**src/rtl/muldiv_sequencer.sv**
```systemverilog
// muldiv_sequencer: sequences the multi-cycle multiplier and divider units of the
// MIPS datapath and owns the architectural HI/LO registers.
//
// Ports:
//   clock, reset           system clock; synchronous active-low reset
//   start_mult, start_div  one-cycle operation requests from main control
//   op_a, op_b             operands (rs, rt), latched onto unit_a/unit_b on accept
//   mthi, mtlo, wr_data    direct HI/LO writes
//   hilo_rd                MFHI/MFLO in progress (only affects stall)
//   abort                  flush the in-flight operation
//   mult_reset, div_reset  active-high unit resets; a unit runs only while its reset is low
//   unit_a, unit_b         latched operands shared by both units
//   mult_hi/lo, div_hi/lo  unit results, sampled on the capture edge
//   hi, lo                 architectural HI/LO
//   busy                   operation in flight
//   done                   one-cycle pulse after HI/LO were loaded from a unit
//   div_zero               one-cycle pulse after a DIV by zero was rejected
//   stall                  combinational: a request arrived while busy
module muldiv_sequencer #(
  parameter int unsigned WIDTH       = 32,
  parameter int unsigned MULT_CYCLES = 33,
  parameter int unsigned DIV_CYCLES  = 33,
  parameter int unsigned CNT_W       = 6
) (
  input  logic             clock,
  input  logic             reset,
  input  logic             start_mult,
  input  logic             start_div,
  input  logic [WIDTH-1:0] op_a,
  input  logic [WIDTH-1:0] op_b,
  input  logic             mthi,
  input  logic             mtlo,
  input  logic [WIDTH-1:0] wr_data,
  input  logic             hilo_rd,
  input  logic             abort,
  output logic             mult_reset,
  output logic             div_reset,
  output logic [WIDTH-1:0] unit_a,
  output logic [WIDTH-1:0] unit_b,
  input  logic [WIDTH-1:0] mult_hi,
  input  logic [WIDTH-1:0] mult_lo,
  input  logic [WIDTH-1:0] div_hi,
  input  logic [WIDTH-1:0] div_lo,
  output logic [WIDTH-1:0] hi,
  output logic [WIDTH-1:0] lo,
  output logic             busy,
  output logic             done,
  output logic             div_zero,
  output logic             stall
);

  localparam logic [CNT_W-1:0] MULT_LAST = CNT_W'(MULT_CYCLES - 1);
  localparam logic [CNT_W-1:0] DIV_LAST  = CNT_W'(DIV_CYCLES - 1);

  typedef enum logic [1:0] {
    S_IDLE    = 2'd0,
    S_LOAD    = 2'd1,
    S_RUN     = 2'd2,
    S_CAPTURE = 2'd3
  } state_t;

  typedef enum logic {
    OP_MULT = 1'b0,
    OP_DIV  = 1'b1
  } op_t;

  state_t             state_q, state_d;
  op_t                op_q, op_d;
  logic [CNT_W-1:0]   cnt_q, cnt_d;
  logic [WIDTH-1:0]   unit_a_q, unit_a_d;
  logic [WIDTH-1:0]   unit_b_q, unit_b_d;
  logic [WIDTH-1:0]   hi_q, hi_d;
  logic [WIDTH-1:0]   lo_q, lo_d;
  logic               busy_q, busy_d;
  logic               done_q, done_d;
  logic               div_zero_q, div_zero_d;
  logic               mult_reset_q, mult_reset_d;
  logic               div_reset_q, div_reset_d;
  logic [CNT_W-1:0]   run_last;
  logic               unit_running;

  // Last RUN count for the selected unit.
  assign run_last = (op_q == OP_MULT) ? MULT_LAST : DIV_LAST;

  // Next-state, datapath and registered-output logic.
  always_comb begin
    state_d      = state_q;
    op_d         = op_q;
    cnt_d        = cnt_q;
    unit_a_d     = unit_a_q;
    unit_b_d     = unit_b_q;
    hi_d         = hi_q;
    lo_d         = lo_q;
    done_d       = 1'b0;
    div_zero_d   = 1'b0;
    unit_running = 1'b0;

    case (state_q)
      S_IDLE: begin
        // start_mult wins; a simultaneous start_div is dropped silently.
        if (start_mult) begin
          unit_a_d = op_a;
          unit_b_d = op_b;
          op_d     = OP_MULT;
          state_d  = S_LOAD;
        end else if (start_div) begin
          if (op_b != '0) begin
            unit_a_d = op_a;
            unit_b_d = op_b;
            op_d     = OP_DIV;
            state_d  = S_LOAD;
          end else begin
            div_zero_d = 1'b1;
          end
        end
        // Direct writes are honoured alongside an accepted start.
        if (mthi) hi_d = wr_data;
        if (mtlo) lo_d = wr_data;
      end

      S_LOAD: begin
        cnt_d   = '0;
        state_d = S_RUN;
      end

      S_RUN: begin
        cnt_d = cnt_q + CNT_W'(1);
        if (cnt_q == run_last) state_d = S_CAPTURE;
      end

      S_CAPTURE: begin
        if (op_q == OP_MULT) begin
          hi_d = mult_hi;
          lo_d = mult_lo;
        end else begin
          hi_d = div_hi;
          lo_d = div_lo;
        end
        done_d  = 1'b1;
        state_d = S_IDLE;
      end

      default: state_d = S_IDLE;
    endcase

    // Abort flushes any in-flight operation, including the capture itself.
    if (abort && (state_q != S_IDLE)) begin
      state_d = S_IDLE;
      hi_d    = hi_q;
      lo_d    = lo_q;
      done_d  = 1'b0;
    end

    // Unit resets follow the state being entered so they are glitch-free flops.
    unit_running = (state_d == S_RUN) || (state_d == S_CAPTURE);
    busy_d       = (state_d != S_IDLE);
    mult_reset_d = !(unit_running && (op_d == OP_MULT));
    div_reset_d  = !(unit_running && (op_d == OP_DIV));
  end

  // State and output registers with synchronous active-low reset.
  always_ff @(posedge clock) begin
    if (!reset) begin
      state_q      <= S_IDLE;
      op_q         <= OP_MULT;
      cnt_q        <= '0;
      unit_a_q     <= '0;
      unit_b_q     <= '0;
      hi_q         <= '0;
      lo_q         <= '0;
      busy_q       <= 1'b0;
      done_q       <= 1'b0;
      div_zero_q   <= 1'b0;
      mult_reset_q <= 1'b1;
      div_reset_q  <= 1'b1;
    end else begin
      state_q      <= state_d;
      op_q         <= op_d;
      cnt_q        <= cnt_d;
      unit_a_q     <= unit_a_d;
      unit_b_q     <= unit_b_d;
      hi_q         <= hi_d;
      lo_q         <= lo_d;
      busy_q       <= busy_d;
      done_q       <= done_d;
      div_zero_q   <= div_zero_d;
      mult_reset_q <= mult_reset_d;
      div_reset_q  <= div_reset_d;
    end
  end

  assign unit_a     = unit_a_q;
  assign unit_b     = unit_b_q;
  assign hi         = hi_q;
  assign lo         = lo_q;
  assign busy       = busy_q;
  assign done       = done_q;
  assign div_zero   = div_zero_q;
  assign mult_reset = mult_reset_q;
  assign div_reset  = div_reset_q;

  // Control unit must hold any HI/LO-related request while an operation is in flight.
  assign stall = busy_q & (start_mult | start_div | mthi | mtlo | hilo_rd);

endmodule

```
**config.mk**
```make
export PLATFORM = asap7
export DESIGN_NAME = muldiv_sequencer
export DESIGN_NICKNAME = d
export VERILOG_FILES = /design/src/rtl/muldiv_sequencer.sv
export SDC_FILE = /design/constraint.sdc
export NUM_CORES = 1
export LEC_CHECK = 0
export ABC_CLOCK_PERIOD_IN_PS = 190
export BUFFER_PORTS_ARGS = -buffer_cell BUFx3_ASAP7_75t_R
export CORE_MARGIN = 2
export CORE_UTILIZATION = 46
export CORNER = BC
export CTS_CLUSTER_SIZE = 10
export DETAILED_ROUTE_END_ITERATION = 8
export GPL_ROUTABILITY_DRIVEN = 0
export PLACE_DENSITY = 0.79
export REMOVE_ABC_BUFFERS = 1
export SLEW_MARGIN = 10
export SYNTH_ARGS = -nofsm -noshare
export SYNTH_HDL_FRONTEND = slang
export SYNTH_SLANG_ARGS = --single-unit
```
**constraint.sdc**
```tcl
# times in ps, capacitances in fF
create_clock -name clock -period 190 [get_ports clock]
set_clock_uncertainty 5 [all_clocks]
set_input_delay 19 -clock clock [delete_from_list [all_inputs] [get_ports clock]]
set_output_delay 19 -clock clock [all_outputs]
set_load 5 [all_outputs]
```
; ---- Word level (Yosys, flattened, before mapping)
; Index checks and enable logic that the tools add are counted.
[totals]
register_bits = 142
latch_bits = 0
ram_bits = 0
rom_bits = 0
in_bits = 232
out_inout_bits = 134
wordCells = 75
n_memories = 0
[op_classes]
add_sub_neg = 1
multipliers = 0
n_div = 0
magnitude_cmp = 0
eq_ne = 8
shift = 0
mux = 25
bitwise = 10
reduce_logical = 19
[op_table]
columns = cell, n
row1 = $mux 32, 10
row2 = $pmux 32 s2, 2
row3 = $reduce_bool 32->1, 1
row4 = $pmux 6 s2, 1
row5 = $reduce_bool 2->1, 6
row6 = $mux 2, 5
row7 = $reduce_and 3->1, 3
row8 = $eq 2x2->1 const B, 4
row9 = $pmux 2 s4, 1
row10 = $add 6x1->6 const B, 1
row11 = $eq 6x6->1 const B, 1
row12 = $mux 1, 6
row13 = $not 1->1, 5
row14 = $ne 2x2->1 const B, 2
row15 = $or 1x1->1, 4
row16 = $reduce_or 4->1, 1
row17 = $logic_and 1x1->1, 3
row18 = $eq 2x1->1 const B, 1
row19 = $logic_not 1->1, 2
row20 = $logic_not 2->1, 1
row21 = $reduce_or 2->1, 1
row22 = $and 1x1->1, 1
row23 = $logic_or 1x1->1, 1

; ---- Longest topological paths before layout
; Gate-level depths: netlist (run 1).
[depth]
ltp_word = 10
mapped_depth = 7

; ---- Worst setup path before layout (run 1)
; No wires, ideal clock.
[synth_timing]
path_type = register -> register
startpoint = reg state_q[1]
endpoint = reg hi_q[23] (netlist: hi[23])
setup_ps = 7.0
t_arrival_ps = 183.1
t_required_ps = 178.0
path_slack_ps = -5.0
stages_incl_launch_ff = 8
path_buffers = 2
period_less_slack_ps = 195.0
path_cell_list = DFFHQNx1 NOR2x2 AND2x2 AO21x1 BUFx3 BUFx3 OA211x2 OA21x2
[synth_between]
elab_chain_len = 4
word_cells_on_any_way = 9
cone_classes = 2 x eq/ne / 1 x mux / 1 x bitwise / 5 x reduce/logical
[synth_rtl]
columns = item, line
row1 = "start, declared", 67  ; state_t state_q, state_d;
row2 = "start signal, assigned", 177  ; state_q <= state_d;
row3 = "parallel branches: the longest is 4 deep, another holds $reduce_and 3->1", -
row4 = "end signal, assigned", 182  ; hi_q <= hi_d;
row5 = "end, declared", 72  ; logic [WIDTH-1:0] hi_q, hi_d;
; Several ways; the timed one is not identified.
; A chain may end at the register's enable or synchronous reset.

; ---- Worst setup path after layout (run 1)
[layout_timing]
startpoint = reg state_q[0]
endpoint = reg lo_q[30] (netlist: lo[30])
[layout_between]
elab_chain_len = 4
word_cells_on_any_way = 9
cone_classes = 2 x eq/ne / 1 x mux / 1 x bitwise / 5 x reduce/logical
[layout_rtl]
columns = item, line
row1 = "parallel branches: the longest is 4 deep, another holds $reduce_and 3->1", -
row2 = "end signal, assigned", 183  ; lo_q <= lo_d;
row3 = "end, declared", 73  ; logic [WIDTH-1:0] lo_q, lo_d;
; Several ways; the timed one is not identified.

==> results of run 1 <==
per-layer routing:
| metal | up-vias | track usage (%) | wire (um) |
|---|---|---|---|
| M7 | - | 0 | 0 |
| M6 | 0 | 0 | 0 |
| M5 | 0 | 3.212 | 167 |
| M4 | 157 | 9.536 | 799 |
| M3 | 939 | 19.11 | 1700 |
| M2 | 5982 | 22.69 | 1352 |
| M1 | 4647 | - | - |
worst max-delay path by stage:
| stage | from | to | cells past startpoint | slack [ps] |
|---|---|---|---|---|
| 5_1_grt | state_q[0] | hi[6] | 6 | -4 |
| 4_1_cts | state_q[1] | hi[9] | 6 | 0.2 |
| 3_5_place_dp | op_b[7] | busy | 7 | -4 |
| 3_3_place_gp | op_b[7] | busy | 7 | -0.09 |
| 2_1_floorplan | state_q[0] | busy | 4 | -233 |
| 6_report | state_q[0] | lo[30] | 5 | -2 |
sequential cells by signal (all words and copies together) (netlist names):
register	flops
hi	32
op_q	1
busy	1
cnt_q	6
done	1
state_q	2
div_zero	1
unit_b	32
lo	32
unit_a	32
div_reset	1
mult_reset	1
Yosys cell counts:
cell / count / area, sq um
BUFx4f: 8 / 0.9331
AND2x2: 197 / 17.23
AND5x1: 2 / 0.2333
MAJx2: 1 / 0.1312
OR4x1: 13 / 1.327
OR3x1: 4 / 0.3499
NOR2x1: 70 / 6.124
BUFx2: 71 / 5.176
OAI21x1: 6 / 0.6998
OR5x1: 1 / 0.1166
BUFx3: 11 / 0.9623
AND3x1: 3 / 0.2624
NOR2x2: 1 / 0.1458
NAND2x2: 1 / 0.1458
XNOR2x2: 1 / 0.1604
NAND2x1: 4 / 0.3499
DFFHQNx1: 142 / 41.41
XOR2x2: 1 / 0.1604
INVx1: 144 / 6.299
AO32x1: 4 / 0.4666
AND2x4: 1 / 0.1458
OA211x2: 131 / 15.28
AND4x2: 1 / 0.1166
AO21x2: 40 / 4.082
OR2x2: 34 / 2.974
BUFx6f: 2 / 0.2916
AO21x1: 91 / 7.961
AND4x1: 1 / 0.1021
OA21x2: 69 / 7.042
power by group:
group	internal (mW)	total, mW	switching, mW
clock network	0.630	1.13	0.501
logic	0.711	1.30	0.591
registers	1.26	1.31	0.0486
total	2.60	3.74	1.14
cell type report:
class	count	area share, %
timing repair buffer	663	31.60
clock inverter	11	0.5560
inverter	144	3.532
tap	118	1.930
clock buffer	21	2.281
multi-input combinational	677	36.88
sequential	142	23.22
repair_timing:
action                                 4_1_cts  5_1_grt
endpoints found under the hold margin      122       33
setup endpoints to repair                   14       62
setup buffers                                0       12
gates resized for setup                      1       13
gates cloned                                 0        3
hold buffers                               194       29
pin swaps                                    4       21
cells by family after synthesis:
logic type	count (synthesis)	share of synthesized area, %
DFF	142	34.31
buffers and inverters	236	11.32
xor gates and xnor gates	2	0.2658
AOI/OAI and AO/OA	341	29.44
and+or+nand+nor	333	24.55
adders and majority gates	1	0.1087
worst max-delay path: cells and delay by family (launching register included):
family | cells | cell delay (ps)
AO/OA/AOI/OAI | 2 | 44
flip-flops | 1 | 49
AND/OR/NAND/NOR | 2 | 44
buffers and inverters | 1 | 25
stage by stage:
| stage | instance area, sq um | setup WS [ps] | hold slack [ps] | instances |
|---|---|---|---|---|
| 2_1_floorplan | 113.3 | -233.3 | 13.46 | 963 |
| 3_3_place_gp | 155.2 | -0.09061 | 31.74 | 1506 |
| 3_5_place_dp | 155.2 | -3.886 | 31.77 | 1506 |
| 4_1_cts | 174.5 | 0.2089 | 0.05081 | 1732 |
| 5_1_grt | 178.3 | -3.934 | -0.1587 | 1776 |
| 6_report | 178.3 | -2.219 | 1.883 | 1776 |
==> impl_metrics.env, run 1 <==
export IMPL_num_rows=59
export IMPL_holdPathEnd="unit_b[5]"
export IMPL_maxCapViolations=0
export IMPL_dieArea_sq_um=407.9
export IMPL_fin_util_pct=69.56
export IMPL_violations="setup timing"
export IMPL_via_per_inst=6.602
export IMPL_route_antenna_remaining_nets=0
export IMPL_slew_headroom_pct=74.10
export IMPL_die_w_um=20.20
export IMPL_rsz0062_at_grt="true"
export IMPL_powerDensity_nw_per_um2=21000
export IMPL_grt_total_usage_pct=10.99
export IMPL_n_antenna_cell=0
export IMPL_cp_required_ps=242
export IMPL_final_common_cell="BUFx3"
export IMPL_synth_seq_cells=142
export IMPL_cp_cell_sequence="NOR2x2, BUFx3, OR2x2, OA211x2, OA21x2"
export IMPL_globalRouteOverflowTotal=0
export IMPL_r2r_slack_ps=-2
export IMPL_yosysWarnings=1
export IMPL_fin_crit_sh_pct=101.2
export IMPL_first_pass_iters=6
export IMPL_grt_pass1_wl_um=5807
export IMPL_critPathCaptureType="register"
export IMPL_crit_path_max_incr_delay_ps=49
export IMPL_wire_per_inst_um=2.263
export IMPL_multiInputGateArea_sq_um=65.76
export IMPL_min_from="op_b[5]"
export IMPL_vias=11730
export IMPL_hold_depth=5
export IMPL_port_buffers=365
export IMPL_crit_path_max_fanout=33
export IMPL_hold_class="in2reg"
export IMPL_final_nets=1877
export IMPL_finalSetupTns_ps=-14.32
export IMPL_wl_um=4019
export IMPL_initialDrtViolationCount=242
export IMPL_synth_avg_cell_area_sq_um=0.1144
export IMPL_h_tree_depth=4
export IMPL_clkTransAtPathRegs_ps=13
export IMPL_final_cell_mix="BUFx3 (413), BUFx2 (225), AND2x2 (196), INVx1 (144), DFFHQNx1 (142)"
export IMPL_p_leak_nw=127.5
export IMPL_start_util_pct=47.08
export IMPL_cts_tree="done"
export IMPL_fmax_mhz=5202
export IMPL_synthesis_area_sq_um=120.7
export IMPL_crit_type="reg2reg"
export IMPL_tightest_slew_ps=82.87
export IMPL_clock_root_buffer="BUFx4"
export IMPL_seq_area_sq_um=41.41
export IMPL_worst_setup_path_start_kind="register"
export IMPL_grt_max_degree=46
export IMPL_power_total_mw=3.744
export IMPL_ios=366
export IMPL_ys_seq_area_share_pct=34.31
export IMPL_ys_types=29
export IMPL_cp_slowest_cell="DFFHQNx1"
export IMPL_clkLatencyLatePin_ps=62
export IMPL_core_sq_um=256.3
export IMPL_reg2reg_depth=5
export IMPL_cp_data_arrival_time_ps=244
export IMPL_clock_sinks=142
export IMPL_hold_viol=0
export IMPL_drt_drc_violations_left=0
export IMPL_setup_ws_ps=-2.219
export IMPL_syn_to_final_growth_pct=47.76
export IMPL_min_period_ps=192.2
export IMPL_finalSetupViolations=15
export IMPL_cts_made_buffers=17
export IMPL_r2r_start="state_q[0]"
export IMPL_die_height_um=20.20
export IMPL_reg2reg_to="lo[30]"
export IMPL_status="finished, violations left"
export IMPL_cts_buffer_depth=2
export IMPL_layout_drive_gt1_share_pct=70.93
export IMPL_syn_inst=1055
export IMPL_fillers=1216
export IMPL_slew_violations=0
export IMPL_vdd_drop_max_uv=10290
export IMPL_grt_pass1_vias=10710
export IMPL_hpwl_um=2860
(Power assumes the default switching activity.)
==> run 2, diff against run 1 <==
--- a/config.mk
+++ b/config.mk
@@ -8,14 +8,14 @@
 export ABC_CLOCK_PERIOD_IN_PS = 190
 export BUFFER_PORTS_ARGS = -buffer_cell BUFx3_ASAP7_75t_R
 export CORE_MARGIN = 2
-export CORE_UTILIZATION = 46
+export CORE_UTILIZATION = 47
 export CORNER = BC
+export CTS_BUF_LIST = BUFx8_ASAP7_75t_R
 export CTS_CLUSTER_SIZE = 10
 export DETAILED_ROUTE_END_ITERATION = 8
 export GPL_ROUTABILITY_DRIVEN = 0
-export PLACE_DENSITY = 0.79
+export PLACE_DENSITY = 0.8
 export REMOVE_ABC_BUFFERS = 1
-export SLEW_MARGIN = 10
 export SYNTH_ARGS = -nofsm -noshare
 export SYNTH_HDL_FRONTEND = slang
 export SYNTH_SLANG_ARGS = --single-unit
==> impl_metrics.env, run 2 (synthesized netlist as in run 1, its figures left out) <==
export IMPL_start_util_pct=48.38
export IMPL_fillers=1279
export IMPL_num_rows=58
export IMPL_grt_pass1_wl_um=5517
export IMPL_grt_total_usage_pct=10.66
export IMPL_final_nets=1709
export IMPL_first_pass_iters=3
export IMPL_syn_to_final_growth_pct=36.85
export IMPL_wire_per_inst_um=2.281
export IMPL_cts_buffer_depth=2
export IMPL_clkLatencyLatePin_ps=47
export IMPL_drt_drc_violations_left=0
export IMPL_cp_required_ps=229
export IMPL_rsz0062_at_grt="true"
export IMPL_h_tree_depth=4
export IMPL_status="finished, violations left"
export IMPL_core_sq_um=249.5
export IMPL_grt_pass1_vias=9979
export IMPL_slew_headroom_pct=77.23
export IMPL_setup_ws_ps=-1.650
export IMPL_cp_data_arrival_time_ps=231
export IMPL_grt_max_degree=40
export IMPL_final_common_cell="BUFx3"
export IMPL_hold_class="in2reg"
export IMPL_initialDrtViolationCount=165
export IMPL_maxCapViolations=0
export IMPL_tightest_slew_ps=72.86
export IMPL_vias=10730
export IMPL_powerDensity_nw_per_um2=20870
export IMPL_vdd_drop_max_uv=10090
export IMPL_cp_slowest_cell="DFFHQNx2"
export IMPL_layout_drive_gt1_share_pct=67.65
export IMPL_route_antenna_remaining_nets=0
export IMPL_hold_viol=0
export IMPL_fin_util_pct=66.20
export IMPL_violations="setup timing"
export IMPL_worst_setup_path_start_kind="register"
export IMPL_via_per_inst=6.683
export IMPL_clock_sinks=142
export IMPL_crit_path_max_incr_delay_ps=50
export IMPL_die_w_um=20.02
export IMPL_final_cell_mix="BUFx3 (401), AND2x2 (196), INVx1 (146), DFFHQNx1 (139), OA211x2 (131)"
export IMPL_port_buffers=365
export IMPL_clock_root_buffer="BUFx8"
export IMPL_fmax_mhz=5218
export IMPL_finalSetupViolations=3
export IMPL_die_height_um=20.02
export IMPL_crit_path_max_fanout=21
export IMPL_clkTransAtPathRegs_ps=14
export IMPL_cts_made_buffers=17
export IMPL_fin_crit_sh_pct=100.9
export IMPL_dieArea_sq_um=400.9
export IMPL_preCtsSetupSlack_ps=-7.712
export IMPL_holdWs_ps=2.482
export IMPL_cts_tree="done"
export IMPL_n_antenna_cell=0
export IMPL_ios=366
export IMPL_p_leak_nw=119.0
export IMPL_critPathCaptureType="register"
export IMPL_hpwl_um=2874
export IMPL_crit_type="reg2reg"
export IMPL_globalRouteOverflowTotal=0
export IMPL_cp_cell_sequence="NOR2x2, AND2x4, AO21x2, BUFx6f, OA211x2, OA21x2"
export IMPL_slew_violations=0
export IMPL_wl_um=3664
export IMPL_min_period_ps=191.7
[run 2: cell types whose count changed in the layout (fill, tap and decap cells not counted), moves of 4 or more]
cell / before / now
BUFx3: 413 / 401
BUFx10: 16 / 0
BUFx4f: 4 / 0
BUFx2: 225 / 71
INVx5: 5 / 1
BUFx8: 0 / 18
[run 2: area by class of cell]
class                      instances  area [sq um]  area share [%]
clock inverter                    14         1.356          0.8210
multi-input combinational        677         65.79           39.83
timing repair buffer             495         43.73           26.48
inverter                         144         6.299           3.814
sequential                       142         41.45           25.10
clock buffer                      18         3.149           1.907
tap                              116         3.383           2.048
[run 2: worst paths after layout]
check	startpoint	end	slack, ps	cells after the start
worst max-delay path	state_q[1]	hi[9]	-2	6
worst min-delay path	op_a[24]	unit_a[24]	2	4
worst max register to register	state_q[1]	hi[9]	-2	6
worst min register to register	hi[25]	hi[25]	47	2
[run 2: where the power goes]
part	internal (mW)	switching (mW)
combinational	0.639	0.554
sequential	1.26	0.0493
clock	0.468	0.474
total	2.37	1.08
[run 2: routing by layer]
| metal | routed length, um | share of wire, % | track usage, % | up-vias |
|---|---|---|---|---|
| M1 | - | - | - | 4311 |
| M2 | 1318 | 36 | 22.07 | 5459 |
| M3 | 1450 | 40 | 17.85 | 813 |
| M4 | 722 | 20 | 9.715 | 148 |
| M5 | 172 | 4.7 | 3.488 | 2 |
| M6 | 0 | 0 | 0 | 0 |
| M7 | 0 | 0 | 0 | - |
[run 2: stage by stage]
stage | cells | cell area [sq um] | power [mW] | TNS [ps]
floorplan | 963 | 113.3 | 2.062 | -28742
global placement | 1503 | 155.1 | 2.499 | -86.42
detailed placement | 1503 | 155.1 | 2.503 | -166.4
CTS | 1606 | 164.9 | 3.462 | 0
global route | 1606 | 165.1 | 3.538 | -51.83
finish | 1606 | 165.1 | 3.447 | -4.517
[run 2: what timing repair did]
action	CTS	global route
endpoints found under the hold margin	66	0
hold buffers	71	0
resized for setup	4	4
endpoints found under the setup margin	40	50
pin swaps	0	20
setup buffers	0	0
[run 2: critical path, delay by kind of cell (launching register included)]
kind                   cells  cell delay [ps]
AOI/OAI and AO/OA          3               76
DFF                        1               50
and+or+nand+nor            2               28
buffers and inverters      1               21
